==> src/rtl/clk_10k_monitor.sv <==
// rtl/clk_10k_monitor.sv - period, range, loss-of-clock and lock monitor for the 10 kHz sequencing clock
module clk_10k_monitor #(
    parameter int CNT_W      = 16,
    parameter int NOM_PERIOD = 5000,
    parameter int TOL        = 50,
    parameter int TIMEOUT    = 10000,
    parameter int LOCK_CNT   = 4
) (
    input  logic             clk_sys,
    input  logic             rst,
    input  logic             en,
    input  logic             clk_in,
    output logic [CNT_W-1:0] period_out,
    output logic             period_valid,
    output logic             period_ok,
    output logic             clk_lost,
    output logic             clk_locked
);
    localparam int                LOCK_W   = $clog2(LOCK_CNT + 1);
    localparam logic [CNT_W-1:0]  MIN_P    = CNT_W'(NOM_PERIOD - TOL);
    localparam logic [CNT_W-1:0]  MAX_P    = CNT_W'(NOM_PERIOD + TOL);
    localparam logic [CNT_W-1:0]  TMO      = CNT_W'(TIMEOUT);
    localparam logic [LOCK_W-1:0] LOCK_MAX = LOCK_W'(LOCK_CNT);

    typedef enum logic [1:0] {
        IDLE      = 2'd0,
        WAIT_EDGE = 2'd1,
        MEASURE   = 2'd2
    } state_t;

    state_t            state;
    state_t            state_nxt;
    logic              s1;
    logic              s2;
    logic              s3;
    logic              rise;
    logic [CNT_W-1:0]  cnt;
    logic [CNT_W-1:0]  cnt_nxt;
    logic [CNT_W-1:0]  cnt_inc;
    logic [LOCK_W-1:0] lock_cnt;
    logic [LOCK_W-1:0] lock_cnt_nxt;
    logic [LOCK_W-1:0] lock_inc;
    logic [CNT_W-1:0]  period_out_nxt;
    logic              period_valid_nxt;
    logic              period_ok_nxt;
    logic              clk_lost_nxt;
    logic              clk_locked_nxt;
    logic              in_range;
    logic              timed_out;

    assign rise      = s2 & ~s3;
    assign cnt_inc   = (cnt == '1) ? cnt : cnt + CNT_W'(1);
    assign lock_inc  = (lock_cnt == LOCK_MAX) ? lock_cnt : lock_cnt + LOCK_W'(1);
    assign in_range  = (cnt >= MIN_P) && (cnt <= MAX_P);
    assign timed_out = (cnt == TMO);

    always_ff @(posedge clk_sys) begin
        if (rst) begin
            s1           <= 1'b0;
            s2           <= 1'b0;
            s3           <= 1'b0;
            state        <= IDLE;
            cnt          <= '0;
            lock_cnt     <= '0;
            period_out   <= '0;
            period_valid <= 1'b0;
            period_ok    <= 1'b0;
            clk_lost     <= 1'b0;
            clk_locked   <= 1'b0;
        end else begin
            s1           <= clk_in;
            s2           <= s1;
            s3           <= s2;
            state        <= state_nxt;
            cnt          <= cnt_nxt;
            lock_cnt     <= lock_cnt_nxt;
            period_out   <= period_out_nxt;
            period_valid <= period_valid_nxt;
            period_ok    <= period_ok_nxt;
            clk_lost     <= clk_lost_nxt;
            clk_locked   <= clk_locked_nxt;
        end
    end

    always_comb begin
        state_nxt = state;
        if (!en) begin
            state_nxt = IDLE;
        end else begin
            case (state)
                IDLE:      state_nxt = WAIT_EDGE;
                WAIT_EDGE: if (rise) state_nxt = MEASURE;
                MEASURE:   if (!rise && timed_out) state_nxt = WAIT_EDGE;
                default:   state_nxt = IDLE;
            endcase
        end
    end

    // A rise always takes priority over the timeout in the same cycle.
    always_comb begin
        cnt_nxt          = cnt_inc;
        lock_cnt_nxt     = lock_cnt;
        period_out_nxt   = period_out;
        period_valid_nxt = 1'b0;
        period_ok_nxt    = period_ok;
        clk_lost_nxt     = clk_lost;
        clk_locked_nxt   = clk_locked;
        if (!en || state == IDLE) begin
            cnt_nxt        = '0;
            lock_cnt_nxt   = '0;
            clk_lost_nxt   = 1'b0;
            clk_locked_nxt = 1'b0;
        end else if (rise) begin
            cnt_nxt = CNT_W'(1);
            if (state == WAIT_EDGE) begin
                clk_lost_nxt = 1'b0;
            end else begin
                period_out_nxt   = cnt;
                period_valid_nxt = 1'b1;
                period_ok_nxt    = in_range;
                if (in_range) begin
                    lock_cnt_nxt   = lock_inc;
                    clk_locked_nxt = (lock_inc == LOCK_MAX);
                end else begin
                    lock_cnt_nxt   = '0;
                    clk_locked_nxt = 1'b0;
                end
            end
        end else if (timed_out) begin
            cnt_nxt        = '0;
            lock_cnt_nxt   = '0;
            clk_lost_nxt   = 1'b1;
            clk_locked_nxt = 1'b0;
        end
    end
endmodule

==> config.mk <==
export PLATFORM = ihp-sg13g2
export DESIGN_NAME = clk_10k_monitor
export DESIGN_NICKNAME = d
export VERILOG_FILES = /design/src/rtl/clk_10k_monitor.sv
export SDC_FILE = /design/constraint.sdc
export NUM_CORES = 1
export LEC_CHECK = 0
export BUFFER_PORTS_ARGS = -buffer_cell sg13g2_buf_2
export CORE_ASPECT_RATIO = 1.25
export CORE_MARGIN = 30
export CORE_UTILIZATION = 30
export DETAILED_ROUTE_END_ITERATION = 16
export GPL_TIMING_DRIVEN = 1
export HOLD_SLACK_MARGIN = 0.1
export PLACE_DENSITY = 0.54
export SYNTH_ARGS = -nofsm -noshare
export SYNTH_HDL_FRONTEND = slang
export SYNTH_SLANG_ARGS = --single-unit
==> constraint.sdc <==
create_clock -name clk_sys -period 1.8 [get_ports clk_sys]
set_input_delay 0.27 -clock clk_sys [delete_from_list [all_inputs] [get_ports clk_sys]]
set_output_delay 0.27 -clock clk_sys [all_outputs]
set_load 0.01 [all_outputs]
==> ihp-sg13g2_excerpts/config.mk <==
# Excerpt of ihp-sg13g2/config.mk
# The design's config.mk overrides what is set with ?=.
export DONT_USE_CELLS += \
sg13g2_lgcp_1 \
sg13g2_sighold \
sg13g2_slgcp_1 \
sg13g2_dfrbp_2
export IO_PLACER_V ?= Metal2
export IO_PLACER_H ?= Metal3
export MIN_ROUTING_LAYER    ?= Metal2
export MAX_ROUTING_LAYER    ?= Metal5
==> ihp-sg13g2_excerpts/tech.lef <==
# Excerpt of ihp-sg13g2/lef/sg13g2_tech.lef
LAYER Metal1
  TYPE ROUTING ;
  DIRECTION HORIZONTAL ;
  PITCH 0.42 ;
  WIDTH 0.16 ;
END Metal1
LAYER Metal2
  TYPE ROUTING ;
  DIRECTION VERTICAL ;
  PITCH 0.48 ;
  WIDTH 0.20 ;
END Metal2
LAYER Metal3
  TYPE ROUTING ;
  DIRECTION HORIZONTAL ;
  PITCH 0.42 ;
  WIDTH 0.20 ;
END Metal3
LAYER Metal4
  TYPE ROUTING ;
  DIRECTION VERTICAL ;
  PITCH 0.48 ;
  WIDTH 0.20 ;
END Metal4
LAYER Metal5
  TYPE ROUTING ;
  DIRECTION HORIZONTAL ;
  PITCH 0.42 ;
  WIDTH 0.20 ;
END Metal5
# Excerpt of ihp-sg13g2/lef/sg13g2_stdcell.lef
SITE CoreSite
  CLASS CORE ;
  SIZE 0.48 BY 3.78 ;
END CoreSite
==> ihp-sg13g2_excerpts/setRC.tcl <==
# Excerpt of ihp-sg13g2/setRC.tcl
# Resistance in kohm and capacitance in pF, per um of wire. Final timing uses extracted values instead.
set_layer_rc -layer Metal2 -resistance 2.53519E-03 -capacitance 1.69121E-04
set_layer_rc -layer Metal3 -resistance 1.54329E-03 -capacitance 1.82832E-04
set_layer_rc -layer Metal4 -resistance 6.31424E-04 -capacitance 1.66454E-04
set_layer_rc -layer Metal5 -resistance 6.84051E-04 -capacitance 8.57431E-05
set_wire_rc -signal -resistance 2.07259E-03 -capacitance 1.73072E-04
set_wire_rc -clock -resistance 2.48603E-03 -capacitance 1.44812E-04
==> ihp-sg13g2_excerpts/cells.lib <==
/* An excerpt, not the whole library; the values are those that the flow read. Cells: for some kinds
   of gate, the type with the most instances after synthesis of the first run. It also covers part
   of the worst setup path after synthesis of the first run. Some of that path's arcs have their
   delay table, in full. Further tables are examples, with their first few index points only.
   Everything else is left out. */
/* ihp-sg13g2/lib/sg13g2_stdcell_typ_1p20V_25C.lib */
library (sg13g2_stdcell_typ_1p20V_25C) {
  delay_model : table_lookup;
  capacitive_load_unit (1,pf);
  leakage_power_unit : "1pW";
  time_unit : "1ns";
  voltage_unit : "1V";
  input_threshold_pct_fall : 50;
  input_threshold_pct_rise : 50;
  nom_temperature : 25;
  nom_voltage : 1.2;
  output_threshold_pct_fall : 50;
  output_threshold_pct_rise : 50;
  slew_lower_threshold_pct_fall : 20;
  slew_lower_threshold_pct_rise : 20;
  slew_upper_threshold_pct_fall : 80;
  slew_upper_threshold_pct_rise : 80;
  operating_conditions (sg13g2_stdcell_typ_1p20V_25C) {
    process : 1;
    temperature : 25;
    voltage : 1.2;
  }
  power_lut_template (POWER_7x7ds1) {
    variable_1 : input_transition_time;
    variable_2 : total_output_net_capacitance;
  }
  lu_table_template (TIMING_DELAY_7x7ds1) {
    variable_1 : input_net_transition;
    variable_2 : total_output_net_capacitance;
  }
  power_lut_template (passive_POWER_7x1ds1) {
    variable_1 : input_transition_time;
  }
  cell (sg13g2_a21oi_1) {
    area : 9.072;
    cell_leakage_power : 114.477;
    pin (Y) {
      direction : "output";
      function : "!((A1*A2)+B1)";
    }
    pin (A1) {
      direction : "input";
      capacitance : 0.00301392;
    }
    pin (A2) {
      direction : "input";
      capacitance : 0.00304949;
    }
    pin (B1) {
      direction : "input";
      capacitance : 0.00287829;
    }
  }
  cell (sg13g2_dfrbpq_1) {
    area : 48.9888;
    cell_leakage_power : 510.516;
    pin (Q) {
      direction : "output";
      function : "IQ";
      timing () {
        related_pin : "CLK";
        timing_sense : non_unate;
        timing_type : rising_edge;
        cell_rise (TIMING_DELAY_7x7ds1) {
          index_1 ("0.0186, 0.0966, 0.174, 0.3294, 0.6408, 1.263, 2.5074");
          index_2 ("0.001, 0.0234, 0.039, 0.0648, 0.108, 0.18, 0.3");
          values ( \
            "0.156312, 0.221556, 0.264872, 0.336742, 0.456284, 0.655461, 0.98727", \
            "0.193883, 0.259702, 0.303134, 0.374646, 0.494267, 0.693571, 1.02603", \
            "0.219552, 0.28525, 0.328671, 0.400172, 0.519756, 0.718981, 1.05283", \
            "0.258003, 0.323679, 0.367198, 0.438686, 0.558207, 0.75734, 1.0894", \
            "0.313349, 0.378983, 0.422406, 0.494019, 0.613563, 0.812697, 1.14462", \
            "0.389671, 0.455303, 0.498808, 0.570266, 0.689911, 0.889149, 1.22102", \
            "0.492522, 0.55849, 0.601935, 0.673454, 0.793027, 0.992345, 1.32417" \
          );
        }
      }
    }
    pin (CLK) {
      direction : "input";
      capacitance : 0.00276968;
      internal_power () {
        rise_power (passive_POWER_7x1ds1) {
          index_1 ("0.0186, 0.0966, 0.174");
          values ( \
            "0.0110468, 0.0106605, 0.0106869" \
          );
        }
      }
    }
    pin (D) {
      direction : "input";
      capacitance : 0.00141962;
    }
    pin (RESET_B) {
      direction : "input";
      capacitance : 0.00508666;
    }
    ff (IQ,IQN) {
      clear : "RESET_B'";
      clocked_on : "CLK";
      next_state : "D";
    }
  }
  cell (sg13g2_nand2_1) {
    area : 7.2576;
    cell_leakage_power : 81.2456;
    pin (Y) {
      direction : "output";
      function : "!(A*B)";
      internal_power () {
        related_pin : "B";
        rise_power (POWER_7x7ds1) {
          index_1 ("0.0186, 0.0966");
          index_2 ("0.001, 0.0234");
          values ( \
            "0.00191815, 0.00206323", \
            "0.00176814, 0.00192937" \
          );
        }
      }
    }
    pin (A) {
      direction : "input";
      capacitance : 0.00288593;
    }
    pin (B) {
      direction : "input";
      capacitance : 0.00297812;
    }
  }
  cell (sg13g2_nand3_1) {
    area : 9.072;
    pin (Y) {
      direction : "output";
      function : "!(A*B*C)";
      timing () {
        related_pin : "C";
        timing_sense : negative_unate;
        timing_type : combinational;
        cell_fall (TIMING_DELAY_7x7ds1) {
          index_1 ("0.0186, 0.0966, 0.174, 0.3294, 0.6408, 1.263, 2.5074");
          index_2 ("0.001, 0.0234, 0.039, 0.0648, 0.108, 0.18, 0.3");
          values ( \
            "0.0571511, 0.192513, 0.285443, 0.439264, 0.696317, 1.12471, 1.839", \
            "0.0828929, 0.223763, 0.317191, 0.471129, 0.728545, 1.15743, 1.87152", \
            "0.099889, 0.250183, 0.344842, 0.499122, 0.756678, 1.18554, 1.8998", \
            "0.123249, 0.295429, 0.395541, 0.55316, 0.811579, 1.24064, 1.95658", \
            "0.153729, 0.37037, 0.482429, 0.65214, 0.919915, 1.35218, 2.06685", \
            "0.191117, 0.4857, 0.621321, 0.817591, 1.11162, 1.56554, 2.29138", \
            "0.248953, 0.650458, 0.832689, 1.07665, 1.42319, 1.93123, 2.70611" \
          );
        }
      }
    }
    pin (A) {
      direction : "input";
      capacitance : 0.00287977;
    }
    pin (B) {
      direction : "input";
      capacitance : 0.00300949;
    }
    pin (C) {
      direction : "input";
      capacitance : 0.00297917;
    }
  }
  cell (sg13g2_nor2_1) {
    area : 7.2576;
    cell_leakage_power : 82.9235;
    pin (Y) {
      direction : "output";
      function : "!(A+B)";
    }
    pin (A) {
      direction : "input";
      capacitance : 0.00304068;
    }
    pin (B) {
      direction : "input";
      capacitance : 0.00291906;
    }
  }
  cell (sg13g2_nor3_2) {
    area : 16.3296;
    pin (Y) {
      direction : "output";
      function : "!(A+B+C)";
      timing () {
        related_pin : "A";
        timing_sense : negative_unate;
        timing_type : combinational;
        cell_rise (TIMING_DELAY_7x7ds1) {
          index_1 ("0.0186, 0.0966, 0.174, 0.3294, 0.6408, 1.263, 2.5074");
          index_2 ("0.001, 0.0468, 0.078, 0.1296, 0.216, 0.36, 0.6");
          values ( \
            "0.0698204, 0.274513, 0.411829, 0.638429, 1.01783, 1.65016, 2.70379", \
            "0.0948904, 0.301871, 0.439684, 0.66699, 1.04692, 1.67923, 2.73304", \
            "0.109775, 0.323608, 0.461461, 0.688967, 1.06903, 1.70201, 2.75691", \
            "0.128533, 0.362803, 0.502901, 0.731004, 1.11134, 1.74478, 2.79978", \
            "0.149125, 0.428172, 0.57874, 0.814054, 1.19694, 1.83053, 2.88534", \
            "0.168562, 0.527175, 0.698296, 0.957682, 1.35908, 2.00138, 3.05584", \
            "0.199321, 0.666973, 0.881741, 1.18385, 1.63132, 2.31513, 3.39595" \
          );
        }
      }
    }
    pin (A) {
      direction : "input";
      capacitance : 0.00575969;
    }
    pin (B) {
      direction : "input";
      capacitance : 0.0057518;
    }
    pin (C) {
      direction : "input";
      capacitance : 0.00557185;
    }
  }
}
# Cells and area after synthesis of the first run, for the excerpt's cell types
[synth_cell_usage]
columns = ["cell", "n", "total_area_um2"]
rows = [
  ["nand2_1", 46, 333.8],
  ["dfrbpq_1", 44, 2155.5],
  ["a21oi_1", 33, 299.4],
  ["nor2_1", 16, 116.1],
  ["nand3_1", 8, 72.6],
  ["nor3_2", 1, 16.3],
  ["types not in the excerpt (24)", 96, 965.3],
  ["total", 244, 3959.0],
]

# Slew, load and delay along the worst setup path after synthesis of the first run
# No wires, ideal clock.
[synth_path_start]
path_type = "reg2reg"
launch_clk_at_ns = 0.0000
[synth_path_arcs]
columns = ["cell", "arc", "edge_in_out", "input_slew_ns", "load_cap_pF", "arc_delay_ns"]
rows = [
  ["dfrbpq_1", "CLK->Q", "rise->rise", 0.0000, 0.0198, 0.2020],
  ["nand3_1", "C->Y", "rise->fall", 0.0893, 0.0144, 0.1644],
  ["nor3_2", "A->Y", "fall->rise", 0.1466, 0.0316, 0.2459],
  ["and4_1", "D->X", "rise->rise", 0.2338, 0.0117, 0.2411],
  ["and3_1", "C->X", "rise->rise", 0.0739, 0.0030, 0.1302],
  ["nor3_1", "C->Y", "rise->fall", 0.0330, 0.0014, 0.0292],
]
[synth_capture]
arrival_ns = 1.0128
required_time_ns = 1.6788
path_slack_ns = 0.6660

==> key figures, run 1 <==
Floorplan
  – Core area: approximately 13000 um2
  – Die area: 30670 um2
  – Starting density of the core: between 30% and 40%
  – Die X-Extent: between 150 and 200 um
  – Die height: around 190 um
  – Row cnt: 33
  – # Taps: 0
  – IO Pins: 24

Status
  – Status: completed

Cells and area
  – Reg area: between 2000 and 2500 um2
  – Fill cells: approximately 860
  – N_diodes: 0
  – Area delta synth->final: 16.68%
  – Share of cells above drive strength 1: between 10% and 20%
  – Footprint of the multi-input gates: between 1500 and 2000 um2
  – Commonest cells after routing, fill and taps aside: nand2_1, dfrbpq_1, tiehi
  – Total Nets Final: between 300 and 400
  – Most common cell after layout, fill and taps aside: nand2_1

Clocking
  – Reg clk slew, reported paths: 50 ps
  – Clock tree buffer depth: 2
  – Worst skew pair latency: between 200 and 250 ps
  – H-Tree Level Count: 3
  – CTS buffer count: 9
  – # Post-CTS Setup Buffers: 0
  – # clock sinks: 44
  – Post-CTS sizing: 0
  – Root Driver: buf_4
  – # hold bufs at CTS: 0
  – CTS tree: done

Power
  – Static Leakage: between 500 and 600 nW
  – Power per cell area: 382.1 nW/um2
  – VDD IR-drop max: between 0.002 and 0.003 V
  – Final Power: about 1.8 mW

Worst setup path
  – Required @ worst endpoint: between 1500 and 2000 ps
  – Worst Path Max Fanout: 8
  – Slowest stage cell, crit path: dfrbpq_1
  – Crit Path Class: reg -> reg
  – Crit path DAT: around 1500 ps
  – Worst Setup End Kind: register
  – Cells along the critical path: nand3_1, nor4_1, a21oi_1, nand2b_2, buf_1, nor3_1
  – CP Launch Type: register
  – Largest stage delay on the critical path: 260 ps

Timing
  – Max Slew Vio Count: 0
  – Actual slew at the worst max-slew pin: 502.6 ps
  – Final worst path period share: 78.62%
  – Setup TNS Final: 0 ps
  – Max-fanout violation count: 0
  – Worst slew margin: between 70% and 80%
  – Clk_skew: 5.357 ps
  – Final setup viols: 0
  – Final min period: around 1400 ps
  – Max Clock Freq: 706.7 MHz
  – Final Hold Viols: 0
  – RSZ-0062 raised after global routing: false

Routing
  – DRC Markers: 0
  – Routed wire length per instance: 21.80 um
  – Vias: 1848
  – Post-route ant nets: 0
  – Post-Route WL: ~7000 um
  – Vias per cell: ~5.7
  – DR iter-0 viols: 70
  – DRT Pass-1 Iters: 4

GRT
  – Vias in the first global route: 1928
  – Largest net degree at the start of global routing: 9
  – Initial antenna violation count: 0
  – Total track usage: under 10%
  – First-pass GRT wire length: 11460 um
  – Total global routing overflow: 0

Min path
  – Class of the worst hold path: in -> reg

Placed design
  – Port Buffers: 23
  – DP HPWL: approximately 5500 um
  – RePlAce Congestion: 0.4628

Synth
  – Count of different cell masters after synthesis: 30
  – Yosys reg bits: 44
  – Synth Cell Area: a little under 4000 um2
  – Syn Inst Count: roughly 240
  – Ys Warns: 1
  – Post-synthesis average cell area: around 16 um2
  – Sequential area share after synthesis: 54.45%

Run
  – Max cap viols: 0
==> sequential cells by signal (all words and copies together) (netlist names) <==
signal        cells
clk_lost          1
period_out       16
lock_cnt          3
clk_locked        1
s1                1
period_ok         1
period_valid      1
s2                1
cnt              16
state             2
s3                1
==> report_power, final <==
group | internal, mW | switching, mW | total [mW]
Sequential | 1.32 | 0.00235 | 1.33
Clock | 0.190 | 0.219 | 0.410
Combinational | 0.00740 | 0.0225 | 0.0299
Total | 1.52 | 0.244 | 1.76
==> worst paths after layout <==
| path | slack (ps) | cells past startpoint | startpoint | end |
|---|---|---|---|---|
| worst max-delay path | 380 | 6 | cnt[8] | cnt[11] |
| worst min-delay path | 190 | 2 | clk_in | s1 |
| worst max register to register | 380 | 6 | cnt[8] | cnt[11] |
| worst min register to register | 260 | 1 | s1 | s2 |
==> area by class of cell <==
class                   count  area share, %
inverters                   7         0.8248
tie cells                  44          6.913
flip-flops and latches     44          46.66
clock buffers               9          2.828
clock inverters             4         0.4713
multi-input cells         184          36.37
repair buffers             32          5.931
==> metrics by stage <==
stage | setup slack, ps | instances | hold slack (ps) | cell area [um2] | util [%]
2_1_floorplan | 666.0 | 287 | 246.4 | 4271 | -
3_3_place_gp | 429.3 | 311 | 248.9 | 4467 | 35.03
3_5_place_dp | 387.1 | 311 | 252.9 | 4467 | 35.03
4_1_cts | 372.3 | 324 | 174.6 | 4619 | 36.22
5_1_grt | 251.3 | 324 | 157.2 | 4619 | 36.22
6_report | 384.9 | 324 | 189.7 | 4619 | 36.22
==> cell usage after synthesis, drive strengths merged <==
| library cell | count | share of area, % |
|---|---|---|
| nand2 | 46 | 8.4 |
| dfrbpq | 44 | 54 |
| a21oi | 34 | 7.9 |
| nor2 | 16 | 2.9 |
| nor2b | 12 | 2.7 |
| nor3 | 12 | 2.9 |
| o21ai | 9 | 2.1 |
| buf | 8 | 2.0 |
| nand2b | 8 | 2.0 |
| nand3 | 8 | 1.8 |
| inv | 7 | 0.96 |
| nand4 | 7 | 1.9 |
| or2 | 6 | 1.4 |
| and2 | 5 | 1.1 |
| a21o | 3 | 0.96 |
| a221oi | 3 | 1.1 |
| nor4 | 3 | 0.82 |
| xnor2 | 3 | 1.1 |
| and3 | 2 | 0.64 |
| and4 | 2 | 0.73 |
| or3 | 2 | 0.64 |
| mux2 | 1 | 0.46 |
| nand3b | 1 | 0.32 |
| tiehi | 1 | 0.18 |
| xor2 | 1 | 0.37 |
==> worst max-delay path, delay by kind of cell, from the launching register on <==
kind | cells | cell delay (ps)
AOI/OAI and AO/OA | 1 | 220
buffers and inverters | 1 | 200
and+or+nand+nor | 4 | 620
DFF | 1 | 260
==> cells by family (layout without fill, tap and decap cells) <==
group	count (synthesis)	count (layout)	share of synthesized area [%]
DFF	44	44	54.45
AOI/OAI and AO/OA	49	49	12.05
xor gates and xnor gates	4	4	1.467
and+or+nand+nor	130	130	28.46
muxes	1	1	0.4583
buffers and inverters	15	52	2.933
other	1	44	0.1833
==> routing by layer <==
metal | vias up | global-route usage, % | routed length (um)
Metal5 | - | 0 | 0
Metal2 | 830 | 8.401 | 3711
Metal4 | 0 | 0 | 220
Metal1 | 982 | - | -
Metal3 | 36 | 5.195 | 3133
(Power assumes the default switching activity.)
==> inputs of run 2 (changes only) <==
--- a/config.mk
+++ b/config.mk
@@ -12,7 +12,7 @@
 export DETAILED_ROUTE_END_ITERATION = 16
 export GPL_TIMING_DRIVEN = 1
 export HOLD_SLACK_MARGIN = 0.1
-export PLACE_DENSITY = 0.54
+export PLACE_DENSITY = 0.56
 export SYNTH_ARGS = -nofsm -noshare
 export SYNTH_HDL_FRONTEND = slang
 export SYNTH_SLANG_ARGS = --single-unit
==> constraint.sdc (replaced) <==
create_clock -name clk_sys -period 1.15 [get_ports clk_sys]
set_input_delay 0.1725 -clock clk_sys [delete_from_list [all_inputs] [get_ports clk_sys]]
set_output_delay 0.1725 -clock clk_sys [all_outputs]
set_load 0.01 [all_outputs]
==> key figures, run 2 (synthesis gave the netlist of run 1 again) <==
Run
  – Max cap viols: 0 (unchanged)

Timing
  – Max-fanout violation count: 0 (unchanged)
  – Final worst path period share: 98.07% (was 78.62%)
  – Final worst setup slack: 22.15 ps (was 384.9 ps)
  – Max Slew Vio Count: 0 (unchanged)
  – Max Clock Freq: 886.6 MHz (was 706.7 MHz)
  – Final setup viols: 0 (unchanged)
  – Worst slew margin: 91.25% (was 79.96%)
  – Clk_skew: 10.33 ps (was 5.357 ps)
  – Hold Worst Slack: 205.1 ps (was 189.7 ps)
  – Final min period: 1128 ps (was 1415 ps)
  – Actual slew at the worst max-slew pin: 219.3 ps (was 502.6 ps)
  – Final Hold Viols: 0 (unchanged)
  – Setup TNS Final: 0 ps (unchanged)
  – RSZ-0062 raised after global routing: true (was false)

Routing
  – Routed wire length per instance: 21.55 um (was 21.80 um)
  – DRC Markers: 0 (unchanged)
  – Vias: 1969 (was 1848)
  – Post-route ant nets: 0 (unchanged)
  – DR iter-0 viols: 110 (was 70)
  – Vias per cell: 5.424 (was 5.704)
  – Post-Route WL: 7823 um (was 7064 um)
  – DRT Pass-1 Iters: 4 (unchanged)

GRT
  – First-pass GRT wire length: 12170 um (was 11460 um)
  – Metal2 Usage GRT: 8.919% (was 8.401%)
  – Vias in the first global route: 1976 (was 1928)
  – Total track usage: 3.486% (was 3.319%)
  – Total global routing overflow: 0 (unchanged)
  – Largest net degree at the start of global routing: 9 (unchanged)
  – Metal4 Use GR: 0.2017% (was 0%)
  – GR Util Metal3: 5.218% (was 5.195%)
  – Initial antenna violation count: 0 (unchanged)
  – Busiest grt layer: Metal2 (unchanged)

Floorplan
  – Row cnt: 33 (unchanged)
  – # Taps: 0 (unchanged)
  – Starting density of the core: 31.04% (unchanged)
  – Die height: 188.4 um (unchanged)
  – Die area: 30670 um2 (unchanged)
  – Die X-Extent: 162.8 um (unchanged)
  – Core area: 12750 um2 (unchanged)
  – IO Pins: 24 (unchanged)

Clocking
  – Reg clk slew, reported paths: 40 ps (was 50 ps)
  – # clock sinks: 44 (unchanged)
  – CTS buffer count: 9 (unchanged)
  – Clock tree buffer depth: 2 (unchanged)
  – CTS tree: done (unchanged)
  – H-Tree Level Count: 3 (unchanged)
  – Worst skew pair latency: 230 ps (about the same)
  – Root Driver: buf_4 (unchanged)

Worst setup path
  – Worst Path Max Fanout: 4 (was 8)
  – Reg2reg start: cnt[11] (was cnt[8])
  – Crit Path Class: reg -> reg (unchanged)
  – Required @ worst endpoint: 1250 ps (was 1910 ps)
  – CP Launch Type: register (unchanged)
  – CP top delay family: simple AND/OR/NAND/NOR gates (unchanged)
  – Crit path DAT: 1230 ps (was 1530 ps)
  – Worst Setup End Kind: register (unchanged)
  – Setup crit start: cnt[11] (was cnt[8])
  – Cells along the critical path: or3_2, nor4_1, buf_2, nand4_1, a21oi_1 (was nand3_1, nor4_1, a21oi_1, nand2b_2, buf_1, nor3_1)
  – Largest stage delay on the critical path: 240 ps (was 260 ps)
  – Slowest stage cell, crit path: or3_2 (was dfrbpq_1)
  – Critical path buffers and inverters: 1 (unchanged)

Min path
  – Class of the worst hold path: in -> reg (unchanged)
  – Hold Crit Start: en (was clk_in)

Placed design
  – RePlAce Congestion: 0.4643 (was 0.4628)
  – Dpl ws: 12.38 ps (was 387.1 ps)
  – Port Buffers: 23 (unchanged)
  – DP HPWL: 6046 um (was 5485 um)
  – Cell Count Post-Placement: 343 (was 311)

Power
  – VDD IR-drop max: 0.004462 V (was 0.002746 V)
  – Static Leakage: 491.4 nW (was 514.8 nW)
  – Power per cell area: 545.9 nW/um2 (was 382.1 nW/um2)

Cells and area
  – N_diodes: 0 (unchanged)
  – Final Util: 39.99% (was 36.22%)
  – Most common cell after layout, fill and taps aside: nand2_1 (unchanged)
  – Total Nets Final: 365 (was 326)
  – Fill cells: 828 (was 857)
  – Commonest cells after routing, fill and taps aside: nand2_1, tiehi, dfrbpq_1 (was nand2_1, dfrbpq_1, tiehi)
  – Largest registers: cnt (16), period_out (16), lock_cnt (3) (unchanged)
  – Share of cells above drive strength 1: 19.56% (was 10.80%)
  – Footprint of the multi-input gates: 1755 um2 (was 1680 um2)
  – Reg area: 2166 um2 (was 2156 um2)
  – Final std cells w/o fill: 363 (was 324)
  – Area delta synth->final: 28.83% (was 16.68%)

Status
  – Status: completed (unchanged)
run 2: cell types whose count changed in the layout (fill, tap and decap cells not counted), sizes merged:
cell,change
dlygate4sd3,+3
buf,+36
run 2: per-layer routing:
layer | vias to the layer above | wire [um]
Metal1 | 1061 | -
Metal2 | 865 | 4293
Metal3 | 43 | 3299
Metal4 | 0 | 229
Metal5 | - | 0
run 2: cell type report:
type                    instances  share of cell area, %
flip-flops and latches         44                  42.48
repair buffers                 71                  13.13
tie cells                      44                  6.261
clock inverters                 4                 0.4269
inverters                       7                 0.7471
multi-input cells             184                  34.40
clock buffers                   9                  2.561
run 2: report_power, final:
part	total, mW	internal [mW]	switching (mW)
Clock	0.647	0.298	0.348
Combinational	0.0627	0.0236	0.0390
Sequential	2.07	2.07	0.00343
run 2: what timing repair did:
action | CTS | global route
setup endpoints to repair | 3 | 29
gates resized for setup | 0 | 24
hold buffers | 3 | 0
endpoints found under the hold margin | 3 | 0
setup buffers | 0 | 4
pin swaps | 1 | 12
run 2: worst register-to-register path, stage delays in order (launching register included):
cell and delay (ps):
dfrbpq_1 190, or3_2 240, nor4_1 190, buf_2 150, nand4_1 130, a21oi_1 100
run 2: through the flow:
stage	total power [mW]	instance area, um2
3_3_place_gp	2.153	4776
5_1_grt	2.865	5100
4_1_cts	2.807	4977
3_5_place_dp	2.154	4776
6_report	2.784	5100
2_1_floorplan	2.135	4271
run 2: path summary, 6_finish.rpt:
check                           slack [ps]  depth (start not counted)         end
worst min-delay path                   210                          3    state[0]
worst max register to register          20                          5  clk_locked
worst min register to register         260                          1          s2
worst max-delay path                    20                          5  clk_locked
==> inputs of run 3 (changes only) <==
--- a/config.mk
+++ b/config.mk
@@ -8,11 +8,12 @@
 export BUFFER_PORTS_ARGS = -buffer_cell sg13g2_buf_2
 export CORE_ASPECT_RATIO = 1.25
 export CORE_MARGIN = 30
-export CORE_UTILIZATION = 30
+export CORE_UTILIZATION = 40
 export DETAILED_ROUTE_END_ITERATION = 16
 export GPL_TIMING_DRIVEN = 1
 export HOLD_SLACK_MARGIN = 0.1
-export PLACE_DENSITY = 0.56
+export PLACE_DENSITY = 0.68
+export RECOVER_POWER = 100
 export SYNTH_ARGS = -nofsm -noshare
 export SYNTH_HDL_FRONTEND = slang
 export SYNTH_SLANG_ARGS = --single-unit
==> key figures, run 3 (synthesis gave the netlist of run 1 again) <==
Min path
  – Class of the worst hold path: in -> reg (unchanged)

Power
  – Clock power frac: 23.4% (was 23.2%)
  – Flop pwr share: 74.7% (was 74.5%)
  – Final Power: 2.778 mW (was 2.784 mW)
  – Sw Pwr: 0.3924 mW (was 0.3905 mW)
  – Power per cell area: 555.8 nW/um2 (was 545.9 nW/um2)
  – Sw Ratio: 14.12% (was 14.02%)
  – Combinational power share: 2.0% (was 2.3%)
  – Static Leakage: 304.7 nW (was 491.4 nW)
  – VDD IR-drop max: 0.008869 V (was 0.004462 V)
  – Internal power: 2.386 mW (was 2.393 mW)

GRT
  – Vias in the first global route: 1933 (was 1976)
  – Largest net degree at the start of global routing: 9 (unchanged)
  – Total global routing overflow: 0 (unchanged)
  – First-pass GRT wire length: 11890 um (was 12170 um)
  – Total track usage: 4.182% (was 3.486%)
  – Initial antenna violation count: 0 (unchanged)

Placed design
  – Dpl ws: -3.495 ps (was 12.38 ps)
  – DP HPWL: 5938 um (was 6046 um)
  – Placed inst area: 4754 um2 (was 4776 um2)
  – Port Buffers: 23 (unchanged)
  – RePlAce Congestion: 0.4627 (was 0.4643)

Cells and area
  – Most common cell after layout, fill and taps aside: buf_1 (was nand2_1)
  – Total Nets Final: 365 (unchanged)
  – Share of cells above drive strength 1: 12.12% (was 19.56%)
  – Final Util: 51.63% (was 39.99%)
  – Area delta synth->final: 26.26% (was 28.83%)
  – Reg area: 2159 um2 (was 2166 um2)
  – Commonest cells after routing, fill and taps aside: buf_1, nand2_1, tiehi (was nand2_1, tiehi, dfrbpq_1)
  – Fill cells: 593 (was 828)
  – Footprint of the multi-input gates: 1731 um2 (was 1755 um2)
  – N_diodes: 0 (unchanged)
  – Layout Cell Area excl Fill: 4999 um2 (was 5100 um2)
  – Largest registers: cnt (16), period_out (16), lock_cnt (3) (unchanged)

Worst setup path
  – CP Launch Type: register (unchanged)
  – Largest stage delay on the critical path: 210 ps (was 240 ps)
  – Crit Path Class: reg -> reg (unchanged)
  – Slowest stage cell, crit path: dfrbpq_2 (was or3_2)
  – Cells along the critical path: buf_1, nand2_2, a221oi_1, or3_1, nand4_1, a21oi_1 (was or3_2, nor4_1, buf_2, nand4_1, a21oi_1)
  – Crit path DAT: 1220 ps (was 1230 ps)
  – Worst Path Max Fanout: 4 (unchanged)
  – Required @ worst endpoint: 1260 ps (was 1250 ps)
  – CP top delay family: simple AND/OR/NAND/NOR gates (unchanged)
  – Worst Setup End Kind: register (unchanged)
  – Critical path buffers and inverters: 1 (unchanged)

Routing
  – Metal3 wire length: 3117 um (was 3299 um)
  – WL Metal2: 4285 um (was 4293 um)
  – DR iter-0 viols: 102 (was 110)
  – DRT Pass-1 Iters: 4 (unchanged)
  – DR WL Metal4: 155 um (was 229 um)
  – Post-route ant nets: 0 (unchanged)
  – Post-Route WL: 7557 um (was 7823 um)
  – Vias: 1977 (was 1969)
  – Vias per cell: 5.446 (was 5.424)
  – DRC Markers: 0 (unchanged)
  – Routed wire length per instance: 20.82 um (was 21.55 um)

Timing
  – Max Slew Vio Count: 0 (unchanged)
  – RSZ-0062 raised after global routing: true (unchanged)
  – Max Clock Freq: 899.6 MHz (was 886.6 MHz)
  – Final min period: 1112 ps (was 1128 ps)
  – Final Hold Viols: 0 (unchanged)
  – Worst slew margin: 91.92% (was 91.25%)
  – Final worst path period share: 96.66% (was 98.07%)
  – Final setup viols: 0 (unchanged)
  – Clk_skew: 9.688 ps (was 10.33 ps)
  – Final worst setup slack: 38.39 ps (was 22.15 ps)
  – Actual slew at the worst max-slew pin: 202.5 ps (was 219.3 ps)
  – Setup TNS Final: 0 ps (unchanged)
  – Max-fanout violation count: 0 (unchanged)

Clocking
  – Root Driver: buf_4 (unchanged)
  – CTS buffer count: 9 (unchanged)
  – Clock tree buffer depth: 2 (unchanged)
  – # clock sinks: 44 (unchanged)
  – H-Tree Level Count: 3 (unchanged)
  – Worst skew pair latency: 240 ps (was 230 ps)
  – Reg clk slew, reported paths: 40 ps (about the same)
  – CTS tree: done (unchanged)

Floorplan
  – Die height: 171.2 um (was 188.4 um)
  – # Taps: 0 (unchanged)
  – Starting density of the core: 40.89% (was 31.04%)
  – Row cnt: 29 (was 33)
  – Core area: 9682 um2 (was 12750 um2)
  – Die area: 25510 um2 (was 30670 um2)
  – Die X-Extent: 149.0 um (was 162.8 um)
  – IO Pins: 24 (unchanged)

Status
  – Status: completed (unchanged)

Run
  – Max cap viols: 0 (unchanged)
==> run 3: cell count changes in the layout (fill, tap and decap cells not counted), moves of 2 or more <==
cell           previous run  this run
buf_1                    28        49
dlygate4sd3_1             3         1
nor2b_1                  10        12
nor2b_2                   2         0
buf_2                    35        16
buf_4                    11        13
dfrbpq_1                 38        42
buf_8                     3         1
dfrbpq_2                  6         2
==> run 3: layout make-up <==
| class | count | share of cell area, % |
|---|---|---|
| timing repair buffer | 71 | 11.98 |
| inverter | 7 | 0.7623 |
| multi-input combinational | 184 | 34.63 |
| clock buffer | 9 | 2.613 |
| sequential | 44 | 43.19 |
| tie | 44 | 6.388 |
| clock inverter | 4 | 0.4356 |
==> run 3: power groups by stage <==
| stage | logic [mW] | clock network, mW | registers (mW) |
|---|---|---|---|
| 5_1_grt | 0.0624 | 0.727 | 2.07 |
| 2_1_floorplan | 0.0343 | 0 | 2.10 |
| 4_1_cts | 0.0518 | 0.671 | 2.07 |
| 6_report | 0.0550 | 0.649 | 2.07 |
| 3_5_place_dp | 0.0496 | 0 | 2.10 |
| 3_3_place_gp | 0.0491 | 0 | 2.10 |
==> run 3: stage by stage <==
step	hold WS (ps)	std cells
4_1_cts	114.1	359
2_1_floorplan	225.2	287
6_report	126.6	363
3_3_place_gp	249.7	344
3_5_place_dp	251.6	344
5_1_grt	101.6	363
==> run 3: final timing paths <==
| check | start | end | slack [ps] | cells past startpoint |
|---|---|---|---|---|
| max reg2reg | cnt[1] | lock_cnt[0] | 40 | 6 |
| max | cnt[1] | lock_cnt[0] | 40 | 6 |
| min | rst | s2 | 130 | 2 |
| min reg2reg | s1 | s2 | 260 | 1 |
==> run 3: routing by layer <==
metal   global-route usage (%)  up-vias  share of wire, %
Metal1                       -     1064                 -
Metal2                   11.10      880                57
Metal4                       0        0               2.1
Metal5                       0        -                 0
Metal3                   6.178       33                41
==> run 3: repair_timing <==
item / 4_1_cts / 5_1_grt
setup buffers: 1 / 4
hold endpoints to repair: 1 / 0
resized for setup: 1 / 15
hold buffers: 1 / 0
endpoints found under the setup margin: 4 / 27
pin swaps: 2 / 9
